`src/rtl/alu_seq_pkg.sv`:
```
// rtl/alu_seq_pkg.sv - opcode/state enums and width helper for the sequential ALU
package alu_seq_pkg;

    typedef enum logic [2:0] {
        ALU_ADD = 3'b000,
        ALU_SUB = 3'b001,
        ALU_AND = 3'b010,
        ALU_OR  = 3'b011,
        ALU_XOR = 3'b100,
        ALU_SHL = 3'b101,
        ALU_MUL = 3'b110,
        ALU_DIV = 3'b111
    } alu_op_e;

    typedef enum logic [1:0] {
        ST_IDLE = 2'd0,
        ST_CALC = 2'd1,
        ST_DONE = 2'd2
    } alu_state_e;

    // Counter and shift-amount width; never below one bit.
    function automatic int cnt_width(input int n);
        return (n < 2) ? 1 : $clog2(n);
    endfunction

endpackage

```
`src/rtl/alu_seq_n_bits_iter_unit.sv`:
```
// rtl/alu_seq_n_bits_iter_unit.sv - shift-add multiplier / restoring divider step (divider under ALU_DIV_EN)
module alu_iter_unit
    import alu_seq_pkg::*;
#(
    parameter int N = 4
) (
    input  logic         clk,
    input  logic         rst_n,
    input  logic         load,
    input  logic         step,
    input  logic         div_mode,
    input  logic [N-1:0] a,
    input  logic [N-1:0] b,
    output logic [N-1:0] lo_nx,
    output logic [N-1:0] hi_nx
);

    logic [N-1:0] lo;
    logic [N-1:0] hi;
    logic [N-1:0] dvs;
    logic [N:0]   mul_acc;
    logic [N-1:0] mul_lo;
    logic [N-1:0] mul_hi;

    // {hi, lo} holds partial product and remaining multiplier bits.
    assign mul_acc = {1'b0, hi} + (lo[0] ? {1'b0, dvs} : '0);
    assign mul_hi  = mul_acc[N:1];
    assign mul_lo  = {mul_acc[0], lo[N-1:1]};

`ifdef ALU_DIV_EN
    logic [N:0]   div_shift;
    logic [N-1:0] div_sub;
    logic         div_ok;

    // hi is the partial remainder, lo shifts dividend out and quotient in.
    assign div_shift = {hi, lo[N-1]};
    assign div_ok    = (div_shift >= {1'b0, dvs});
    assign div_sub   = div_shift[N-1:0] - dvs;
    assign lo_nx     = div_mode ? {lo[N-2:0], div_ok} : mul_lo;
    assign hi_nx     = div_mode ? (div_ok ? div_sub : div_shift[N-1:0]) : mul_hi;
`else
    logic unused_div_mode;
    assign unused_div_mode = div_mode;
    assign lo_nx = mul_lo;
    assign hi_nx = mul_hi;
`endif

    always_ff @(posedge clk) begin
        if (!rst_n) begin
            lo  <= '0;
            hi  <= '0;
            dvs <= '0;
        end else if (load) begin
            lo  <= a;
            hi  <= '0;
            dvs <= b;
        end else if (step) begin
            lo  <= lo_nx;
            hi  <= hi_nx;
        end
    end

endmodule

```
`src/rtl/sum_adder.sv`:
```
// rtl/sum_adder.sv - N-bit ripple sum with carry in/out
module sum_adder #(
    parameter int N = 4
) (
    input  logic [N-1:0] a,
    input  logic [N-1:0] b,
    input  logic         cin,
    output logic [N-1:0] sum,
    output logic         cout
);

    assign {cout, sum} = {1'b0, a} + {1'b0, b} + {{N{1'b0}}, cin};

endmodule

```
`src/rtl/alu_seq_n_bits.sv`:
```
// rtl/alu_seq_n_bits.sv - handshaked sequential N-bit ALU; define ALU_DIV_EN to build the divider
module alu_seq_n_bits
    import alu_seq_pkg::*;
#(
    parameter int N = 4
) (
    input  logic         clk,
    input  logic         rst_n,
    input  logic         in_valid,
    output logic         in_ready,
    input  logic [N-1:0] a,
    input  logic [N-1:0] b,
    input  logic [2:0]   control,
    output logic         out_valid,
    input  logic         out_ready,
    output logic [N-1:0] result,
    output logic [N-1:0] result_hi,
    output logic         v,
    output logic         c,
    output logic         n,
    output logic         z,
    output logic         e
);

    localparam int CW = cnt_width(N);

    alu_state_e    state;
    alu_state_e    state_nx;
    alu_op_e       op_in;
    alu_op_e       op_q;
    logic [CW-1:0] cnt;
    logic [N-1:0]  b_eff;
    logic [N-1:0]  add_sum;
    logic          add_cout;
    logic [N:0]    shl_wide;
    logic [N-1:0]  sc_res;
    logic [N-1:0]  sc_hi;
    logic          sc_c;
    logic          sc_v;
    logic          sc_e;
    logic          is_iter;
    logic          last_step;
    logic [N-1:0]  it_lo_nx;
    logic [N-1:0]  it_hi_nx;

    assign op_in     = alu_op_e'(control);
    assign b_eff     = control[0] ? ~b : b;
    // Bit N of the widened shift is the last bit pushed out of a.
    assign shl_wide  = {1'b0, a} << b[CW-1:0];
    assign last_step = (cnt == CW'(N - 1));
    assign in_ready  = (state == ST_IDLE);
    assign out_valid = (state == ST_DONE);

`ifdef ALU_DIV_EN
    assign is_iter = (op_in == ALU_MUL) || ((op_in == ALU_DIV) && (b != '0));
`else
    assign is_iter = (op_in == ALU_MUL);
`endif

    sum_adder #(.N(N)) u_sum (
        .a    (a),
        .b    (b_eff),
        .cin  (control[0]),
        .sum  (add_sum),
        .cout (add_cout)
    );

    alu_iter_unit #(.N(N)) u_iter (
        .clk      (clk),
        .rst_n    (rst_n),
        .load     (in_ready && in_valid && is_iter),
        .step     (state == ST_CALC),
        .div_mode (op_q == ALU_DIV),
        .a        (a),
        .b        (b),
        .lo_nx    (it_lo_nx),
        .hi_nx    (it_hi_nx)
    );

    always_comb begin
        sc_res = '0;
        sc_hi  = '0;
        sc_c   = 1'b0;
        sc_v   = 1'b0;
        sc_e   = 1'b0;
        case (op_in)
            ALU_ADD, ALU_SUB: begin
                sc_res = add_sum;
                sc_c   = add_cout;
                sc_v   = (a[N-1] == b_eff[N-1]) && (add_sum[N-1] != a[N-1]);
            end
            ALU_AND: sc_res = a & b;
            ALU_OR:  sc_res = a | b;
            ALU_XOR: sc_res = a ^ b;
            ALU_SHL: begin
                sc_res = shl_wide[N-1:0];
                sc_c   = shl_wide[N];
            end
            ALU_DIV: begin
`ifdef ALU_DIV_EN
                sc_res = '1;
                sc_hi  = a;
`endif
                sc_e   = 1'b1;
            end
            default: ;
        endcase
    end

    always_comb begin
        state_nx = state;
        case (state)
            ST_IDLE: if (in_valid) state_nx = is_iter ? ST_CALC : ST_DONE;
            ST_CALC: if (last_step) state_nx = ST_DONE;
            ST_DONE: if (out_ready) state_nx = ST_IDLE;
            default: state_nx = ST_IDLE;
        endcase
    end

    always_ff @(posedge clk) begin
        if (!rst_n) begin
            state     <= ST_IDLE;
            cnt       <= '0;
            op_q      <= ALU_ADD;
            result    <= '0;
            result_hi <= '0;
            v         <= 1'b0;
            c         <= 1'b0;
            n         <= 1'b0;
            z         <= 1'b0;
            e         <= 1'b0;
        end else begin
            state <= state_nx;
            if ((state == ST_IDLE) && in_valid) begin
                op_q <= op_in;
                cnt  <= '0;
                if (!is_iter) begin
                    result    <= sc_res;
                    result_hi <= sc_hi;
                    v         <= sc_v;
                    c         <= sc_c;
                    n         <= sc_res[N-1];
                    z         <= (sc_res == '0);
                    e         <= sc_e;
                end
            end else if (state == ST_CALC) begin
                cnt <= cnt + CW'(1);
                if (last_step) begin
                    result    <= it_lo_nx;
                    result_hi <= it_hi_nx;
                    v         <= (op_q == ALU_MUL) && (it_hi_nx != '0);
                    c         <= (op_q == ALU_MUL) && (it_hi_nx != '0);
                    n         <= it_lo_nx[N-1];
                    z         <= (it_lo_nx == '0);
                    e         <= 1'b0;
                end
            end
        end
    end

endmodule

```
`config.mk`:
```
export PLATFORM = asap7
export DESIGN_NAME = alu_seq_n_bits
export DESIGN_NICKNAME = d
export VERILOG_FILES = /design/src/rtl/alu_seq_pkg.sv /design/src/rtl/alu_seq_n_bits_iter_unit.sv /design/src/rtl/sum_adder.sv /design/src/rtl/alu_seq_n_bits.sv
export SDC_FILE = /design/constraint.sdc
export NUM_CORES = 1
export LEC_CHECK = 0
export ABC_AREA = 0
export BUFFER_PORTS_ARGS = -buffer_cell BUFx2_ASAP7_75t_R
export CORE_MARGIN = 1.2
export CORE_UTILIZATION = 32
export CORNER = WC
export DETAILED_ROUTE_END_ITERATION = 10
export SLEW_MARGIN = 20
export SYNTH_ARGS = -nofsm -noshare
export SYNTH_HDL_FRONTEND = slang
export SYNTH_HIERARCHICAL = 1
export SYNTH_MINIMUM_KEEP_SIZE = 0
export SYNTH_SLANG_ARGS = --single-unit
```
`constraint.sdc`:
```
# times in ps, capacitances in fF
create_clock -name clk -period 770 [get_ports clk]
set_input_delay 0 -clock clk [delete_from_list [all_inputs] [get_ports clk]]
set_output_delay 0 -clock clk [all_outputs]
set_load 5 [all_outputs]
```
### Word-level counts from Yosys, hierarchy flattened

Index checks and enable logic that the tools add are counted.

* register bits: 32
* output and inout bits: 15
* logic and storage cells: 96

* add/sub/neg operators: 4
* equal/unequal tests: 17
* shifts and indexed selects: 1
* muxes and demuxes: 39
* bitwise gates (word level): 5
* reductions and logical operators: 17

Operator list (number)
* $mux W4: 12
* $mux W1: 20
* $pmux W4 S5: 1
* $eq A3 B3 Y1 const B: 5
* $logic_not A4 Y1: 2
* $mux W2: 4
* $eq A3 B2 Y1 const B: 2
* $ne A2 B2 Y1 const B: 3
* $pmux W2 S3: 1
* $reduce_and A3 Y1: 2
* $reduce_bool A2 Y1: 3
* $reduce_or A2 Y1: 3
* $add A4 B4 Y5: 1
* $add A4 B5 Y5: 1
* $add A5 B1 Y5: 1
* $shl A4 B2 Y5: 1
* $and A4 B4 Y4: 1
* $eq A2 B2 Y1 const B: 2
* $logic_and A1 B1 Y1: 4
* $not A4 Y4: 1
* $or A4 B4 Y4: 1
* $reduce_bool A4 Y1: 1
* $xor A4 B4 Y4: 1
* $eq A3 B1 Y1 const B: 1
* other kinds (9): 9

### Logic depth before layout (Yosys ltp)

Gate-level depths: netlist of run 1.

* depth in word-level cells: 9
* gate-level depth with buffers: 13
* gate-level depth less buffers: 11

### Modules after synthesis

The synthesis of run 1 kept the hierarchy.

By module, submodules not included
* alu_seq_n_bits: times used 1, cells each 180, area each 21.068 µm², seq. area each 5.540 µm²
* alu_iter_unit: times used 1, cells each 85, area each 10.862 µm², seq. area each 3.499 µm²
* sum_adder: times used 1, cells each 14, area each 1.793 µm², seq. area each 0.000 µm²

### Least setup slack after synthesis of run 1

No wires, ideal clock.

* kind: reg-to-reg
* start point: register u_iter.lo[0]
* end point: register c
* library setup time: 7.9 ps
* data arrival time: 546.0 ps
* required time: 762.1 ps
* setup slack: 216.1 ps
* stages on the path, launching flop included: 12
* cells stage by stage: DFFHQNx1 -> BUFx6f -> OR3x1 -> BUFx6f -> FAx1 -> XNOR2x2 -> XNOR2x2 -> OR4x1 -> AND4x1 -> OR3x1 -> OA211x2 -> BUFx6f

* longest elaborated chain between the ends: 7

Ends and longest elaborated chain
* start, declared: line alu_seq_n_bits_iter_unit.sv:18 `logic [N-1:0] lo;`
* start signal, assigned: line alu_seq_n_bits_iter_unit.sv:58 `lo <= lo_nx;`
* $mux W4: line alu_seq_n_bits_iter_unit.sv:26 `assign mul_acc = {1'b0, hi} + (lo[0] ? {1'b0, dvs} : '0);`
* $add A4 B5 Y5: line alu_seq_n_bits_iter_unit.sv:26
* via it_hi_nx[1]: line alu_seq_n_bits.sv:44 `logic [N-1:0] it_hi_nx;`
* $reduce_bool A4 Y1: line alu_seq_n_bits.sv:152 `c <= (op_q == ALU_MUL) && (it_hi_nx != '0);`
* $logic_and A1 B1 Y1: line alu_seq_n_bits.sv:152
* $mux W1: line alu_seq_n_bits.sv:148 `if (last_step) begin`
* $mux W1: line alu_seq_n_bits.sv:146 `end else if (state == ST_CALC) begin`
* $mux W1: line alu_seq_n_bits.sv:134 `if ((state == ST_IDLE) && in_valid) begin`
* end signal, assigned: line alu_seq_n_bits.sv:152
* end, declared: line alu_seq_n_bits.sv:19 `output logic c,`

The timed path passes the listed nets, and every way through them passes these cells. The select of a mux whose other input is x is not followed.
A chain may end at the register's enable or synchronous reset.

### Worst setup path in the final report of run 1

* start point: register u_iter.lo[0]
* end point: register v

* longest elaborated chain between the ends: 7

Ends and longest elaborated chain
* $mux W4: line alu_seq_n_bits_iter_unit.sv:26
* $add A4 B5 Y5: line alu_seq_n_bits_iter_unit.sv:26
* via it_hi_nx[3]: line alu_seq_n_bits.sv:44
* $reduce_bool A4 Y1: line alu_seq_n_bits.sv:151 `v <= (op_q == ALU_MUL) && (it_hi_nx != '0);`
* $logic_and A1 B1 Y1: line alu_seq_n_bits.sv:151
* $mux W1: line alu_seq_n_bits.sv:148
* $mux W1: line alu_seq_n_bits.sv:146
* $mux W1: line alu_seq_n_bits.sv:134
* end signal, assigned: line alu_seq_n_bits.sv:140 `v <= sc_v;`
* end signal, assigned: line alu_seq_n_bits.sv:151
* end, declared: line alu_seq_n_bits.sv:18 `output logic v,`

The timed path passes the listed nets, and every way through them passes these cells. The select of a mux whose other input is x is not followed.

==> results of run 1 <==
worst max path at each step:
stage,from,endpoint
after global routing,u_iter/lo[0],v
after CTS,u_iter/lo[0],v
after floorplan,u_iter/lo[0],c
after global placement,u_iter/lo[0],v
final,u_iter/lo[0],v
after detailed placement,u_iter/lo[0],c
worst max-delay path, cell delays in order, from the launching register on:
cell and delay, ps:
DFFHQNx1 127, OR3x1 73, FAx1 51, INVx1 36, OA21x2 41, OA21x2 37, OAI21x1 24, OR4x1 38
AND4x1 51, OR3x1 26, OA211x2 37
registers in the layout, summed over array words and instances, names as in the netlist:
signal      cells
result          3
e               1
c               1
z               1
state           2
u_iter/hi       4
n               1
v               1
u_iter/dvs      4
u_iter/lo       4
result_hi       4
op_q            3
cnt             2
cell type report:
type / instances / area [um2] / share of cell area (%)
sequential: 31 / 9.04 / 24.8
multi-input combinational: 172 / 19.3 / 53.0
timing repair buffer: 44 / 3.21 / 8.80
clock buffer: 8 / 0.977 / 2.68
tap: 74 / 2.16 / 5.92
inverter: 37 / 1.74 / 4.76
metal layers:
metal / share of wire (%) / vias to the layer above / wire, um
M2: 48 / 1269 / 289
M5: 2.5 / 0 / 15
M6: 0 / 0 / 0
M7: 0 / - / 0
M3: 45 / 94 / 271
M1: - / 949 / -
M4: 5.3 / 16 / 32
power by group:
part / switching, mW / internal [mW]
logic: 0.0146 / 0.0133
clock network: 0.0131 / 0.0179
registers: 0.00130 / 0.0397
total: 0.0290 / 0.0709
placed cells by master (no fill, tap or decap), types with 2 or more instances in the layout:
master	instances
DFFHQNx1	31
OR4x1	6
AND3x1	13
OA22x2	2
FAx1	3
AO221x1	2
AND4x1	7
MAJx2	6
AO21x1	12
NOR2x1	8
AOI21x1	5
XNOR2x1	2
OR3x1	7
OAI21x1	5
BUFx2	49
AND2x4	2
INVx1	34
NAND2x1	20
OA21x2	10
XOR2x2	6
OA211x2	21
XNOR2x2	8
AND2x2	9
AO32x1	5
BUFx10	3
AOI211x1	5
==> impl_metrics.env, run 1 <==
export IMPL_status="completed"
export IMPL_cts_setup_buffers=0
export IMPL_maxCapViolCount=0
export IMPL_whs_ps=5.56
export IMPL_dp_cells=343
export IMPL_synth_cells=277
export IMPL_finClkSkew_ps=6.89
export IMPL_syn_to_final_growth_pct=8.51
export IMPL_grt_pass1_wl_um=991
export IMPL_fin_area_um2=36.5
export IMPL_dp_hpwl_um=457
export IMPL_vdd_ir_drop_max_mv=1.18
export IMPL_clk_pin_slew_ps=45
export IMPL_port_buffers=29
export IMPL_end_kind="flop"
export IMPL_tns_ps=0
export IMPL_fin_crit_sh_pct=73.1
export IMPL_regToRegSetupSlack_ps=207
export IMPL_use_m4_pct=1.11
export IMPL_die_y_um=12.6
export IMPL_hold_viol_final=0
export IMPL_postRouteAntennaNets=0
export IMPL_rows=37
export IMPL_rsz0062_at_grt="false"
export IMPL_busiest_layer="M2"
export IMPL_post_cts_resized=0
export IMPL_min_to="u_iter/dvs[2]"
export IMPL_m3_usage_pct=8.18
export IMPL_drt_initial_drc_count=50
export IMPL_ios=30
export IMPL_maxSlewHeadroom_pct=49.4
export IMPL_synth_area_um2=33.6
export IMPL_rr_startpoint="u_iter/lo[0]"
export IMPL_grt_use_m2_pct=12.0
export IMPL_finalPower_mw=0.100
export IMPL_finalCriticalPeriod_ps=563
export IMPL_p_per_area_mw_per_mm2=2750
export IMPL_worst_slack_ps=207
export IMPL_holdPathStages=3
export IMPL_final_util_pct=35.9
export IMPL_drive_gt1_share_pct=42.5
export IMPL_fin_nets=309
export IMPL_cts_tree="built"
export IMPL_gr_total_overflow=0
export IMPL_crit_fanout=8
export IMPL_grt_max_degree=31
export IMPL_n_antenna_cell=0
export IMPL_dr_pass1_iters=4
export IMPL_clk_path_buf_depth=2
export IMPL_fillers=506
export IMPL_fmax_mhz=1780
export IMPL_start_util_pct=33.1
export IMPL_htreeDepth=2
export IMPL_clock_root_buffer="BUFx2"
export IMPL_path_class="reg2reg"
export IMPL_hold_buffers=14
export IMPL_drcViolationCount=0
export IMPL_route_detailed_wl_per_inst_um=1.66
export IMPL_fin_cells=366
export IMPL_grt_usage_pct=4.63
export IMPL_leakage_nw=435
export IMPL_wl_um=608
export IMPL_die_x_um=12.6
export IMPL_vias=2328
export IMPL_grt_pass1_vias=2057
export IMPL_r2r_end="v"
export IMPL_min_from="b[2]"
export IMPL_worst_setup_path_start_kind="flop"
export IMPL_placed_area_um2=34.4
export IMPL_hold_path_class="in2reg"
export IMPL_synth_warnings=34
export IMPL_clk_latency_ps=77
export IMPL_numCtsBuffers=5
export IMPL_core_area_um2=101
export IMPL_syn_mean_instance_area_um2=0.121
export IMPL_drv_slew=0
export IMPL_viasPerCell=6.36
export IMPL_worst_pin_slew_ps=162
export IMPL_place_congestion=0.568
export IMPL_cts_sinks=31
export IMPL_worstRegToRegCells=10
export IMPL_setup_viol=0
export IMPL_synth_nets=295
export IMPL_cp_arrival_ps=618
export IMPL_required_ps=825
export IMPL_die_area_um2=160
export IMPL_post_place_ws_ps=213
No activity file was read; power rests on OpenSTA's default activity.
==> run 2: changes to the inputs <==
--- a/config.mk
+++ b/config.mk
@@ -5,7 +5,7 @@
 export SDC_FILE = /design/constraint.sdc
 export NUM_CORES = 1
 export LEC_CHECK = 0
-export ABC_AREA = 0
+export ABC_AREA = 1
 export BUFFER_PORTS_ARGS = -buffer_cell BUFx2_ASAP7_75t_R
 export CORE_MARGIN = 1.2
 export CORE_UTILIZATION = 32
==> constraint.sdc (replaced) <==
# times in ps, capacitances in fF
create_clock -name clk -period 570 [get_ports clk]
set_input_delay 0 -clock clk [delete_from_list [all_inputs] [get_ports clk]]
set_output_delay 0 -clock clk [all_outputs]
set_load 5 [all_outputs]
==> run 2 against run 1 <==
  * Clock skew up 1.8 ps
  * Combinational power rose by 51%
  * Design area up 11%
  * Via count increased by 6.3%
  * Critical path type unchanged
  * Critical endpoint unchanged
  * Largest cell class unchanged
==> impl_metrics.env, run 2 <==
export IMPL_setup_viol=0
export IMPL_drv_slew=0
export IMPL_die_x_um=13.1
export IMPL_route_detailed_wl_per_inst_um=1.53
export IMPL_fin_nets=371
export IMPL_critPathBufInv=2
export IMPL_clockPowerShare_pct=26.0
export IMPL_end_kind="flop"
export IMPL_dr_pass1_iters=2
export IMPL_pwr_share_seq_pct=41.7
export IMPL_crit_chain="BUFx2 > OR3x2 > AND2x4 > XNOR2x1 > INVx1 > OR4x1 > NAND3x1 > OA21x2 > AOI21x1"
export IMPL_postRouteAntennaNets=0
export IMPL_leakage_nw=460
export IMPL_cts_sinks=31
export IMPL_fmax_mhz=2130
export IMPL_tns_ps=0
export IMPL_post_cts_resized=0
export IMPL_vdd_ir_drop_max_mv=1.19
export IMPL_p_switching_mw=0.0453
export IMPL_dp_hpwl_um=516
export IMPL_required_ps=644
export IMPL_finalCriticalPeriod_ps=470
export IMPL_path_delay_family="simple AND/OR/NAND/NOR gates"
export IMPL_status="completed"
export IMPL_maxCapViolCount=0
export IMPL_syn_to_final_growth_pct=11.8
export IMPL_fin_crit_sh_pct=82.5
export IMPL_swShare_pct=34.1
export IMPL_grt_pass1_vias=2293
export IMPL_grt_pass1_wl_um=1070
export IMPL_wl_um=656
export IMPL_rsz0062_at_grt="false"
export IMPL_worst_setup_path_start_kind="flop"
export IMPL_clk_pin_slew_ps=50
export IMPL_start_util_pct=33.4
export IMPL_clk_latency_ps=79
export IMPL_internal_power_mw=0.0870
export IMPL_die_area_um2=170
export IMPL_comb_power_share_pct=32.3
export IMPL_rows=38
export IMPL_cts_tree="built"
export IMPL_cp_arrival_ps=544
export IMPL_slowest_stage="DFFHQNx1"
export IMPL_p_per_area_mw_per_mm2=3270
export IMPL_gr_total_overflow=0
export IMPL_finClkSkew_ps=8.68
export IMPL_grt_max_degree=17
export IMPL_drive_gt1_share_pct=31.4
export IMPL_layout_common_cells="BUFx2 (50), INVx1 (47), NAND2x1 (45), NOR2x1 (36), DFFHQNx1 (31)"
export IMPL_ios=30
export IMPL_synth_area_um2=36.3
export IMPL_hold_viol_final=0
export IMPL_drcViolationCount=0
export IMPL_drt_initial_drc_count=42
export IMPL_synth_cells=322
export IMPL_fillers=554
export IMPL_viasPerCell=5.76
export IMPL_worst_pin_slew_ps=200
export IMPL_syn_mean_instance_area_um2=0.113
export IMPL_vias=2475
export IMPL_critical_path_max_stage_delay_ps=103
export IMPL_clock_root_buffer="BUFx2"
export IMPL_die_y_um=13.1
export IMPL_hold_path_class="in2reg"
export IMPL_maxSlewHeadroom_pct=37.3
export IMPL_place_congestion=0.535
export IMPL_htreeDepth=2
export IMPL_synth_warnings=34
export IMPL_layout_cells_most_common="BUFx2"
export IMPL_fin_area_um2=40.6
export IMPL_synth_nets=340
export IMPL_grt_usage_pct=4.84
export IMPL_crit_fanout=7
export IMPL_placed_area_um2=38.9
export IMPL_n_antenna_cell=0
export IMPL_numCtsBuffers=5
export IMPL_port_buffers=29
export IMPL_core_area_um2=109
export IMPL_path_class="reg2reg"
export IMPL_clk_path_buf_depth=2
-- run 2: cell types whose count changed in the layout (fill, tap and decap cells not counted), moves of 12 or more --
cell / change
OA21x2: +12
INVx1: +13
NAND2x1: +25
NOR2x1: +28
OA211x2: -17
AOI21x1: +13
-- run 2: metal layers --
metal / wire length, um / track usage [%] / part of all wire (%) / up-vias
M7: 0 / 0 / 0 / -
M2: 305 / 12.2 / 46 / 1319
M4: 49 / 1.59 / 7.5 / 17
M6: 0 / 0 / 0 / 0
M3: 282 / 8.44 / 43 / 78
M1: - / - / - / 1061
M5: 19 / 1.44 / 2.9 / 0
-- run 2: path summary, 6_finish.rpt --
| check | start | endpoint | slack (ps) | cells past startpoint |
|---|---|---|---|---|
| max | u_iter/lo[0] | v | 100 | 9 |
| min | control[2] | op_q[2] | 4 | 3 |
| max reg2reg | u_iter/lo[0] | v | 100 | 9 |
| min reg2reg | e | e | 86 | 1 |
-- run 2: through the flow --
step / total power [mW] / hold slack, ps / setup slack [ps] / util [%] / cells
4_1_cts: 0.133 / 1.36 / 97.0 / 37.3 / 428
6_report: 0.133 / 4.12 / 99.9 / 37.4 / 430
5_1_grt: 0.137 / 0.0449 / 84.0 / 37.4 / 430
3_5_place_dp: 0.0996 / 54.6 / 101 / 35.8 / 409
2_1_floorplan: 0.0938 / 4.97 / 125 / - / 322
3_3_place_gp: 0.0996 / 53.4 / 107 / 35.8 / 409
-- run 2: layout make-up --
cell class | instances | area [um2] | area share [%]
clock buffers | 7 | 0.685 | 1.69
clock inverters | 1 | 0.0729 | 0.180
inverters | 55 | 2.60 | 6.39
multi-input cells | 215 | 22.7 | 55.9
flip-flops and latches | 31 | 9.04 | 22.3
well taps | 76 | 2.22 | 5.46
repair buffers | 45 | 3.28 | 8.08
-- run 2: timing repair --
| item | CTS | global route |
|---|---|---|
| hold buffers | 11 | 2 |
| endpoints found under the setup margin | 0 | 0 |
| setup buffers | 0 | 0 |
| hold endpoints to repair | 16 | 4 |
-- run 2: power by group through the flow --
stage	clock network, mW	logic (mW)	registers, mW
finish	0.0346	0.0428	0.0554
global route	0.0365	0.0452	0.0556
CTS	0.0348	0.0431	0.0554
detailed placement	0	0.0420	0.0576
global placement	0	0.0420	0.0576
floorplan	0	0.0364	0.0574
-- run 2: worst min-delay path, delay by kind of cell --
family / cells / cell delay [ps]
compound gates: 1 / 20
simple gates: 1 / 38
buf+inv: 1 / 47
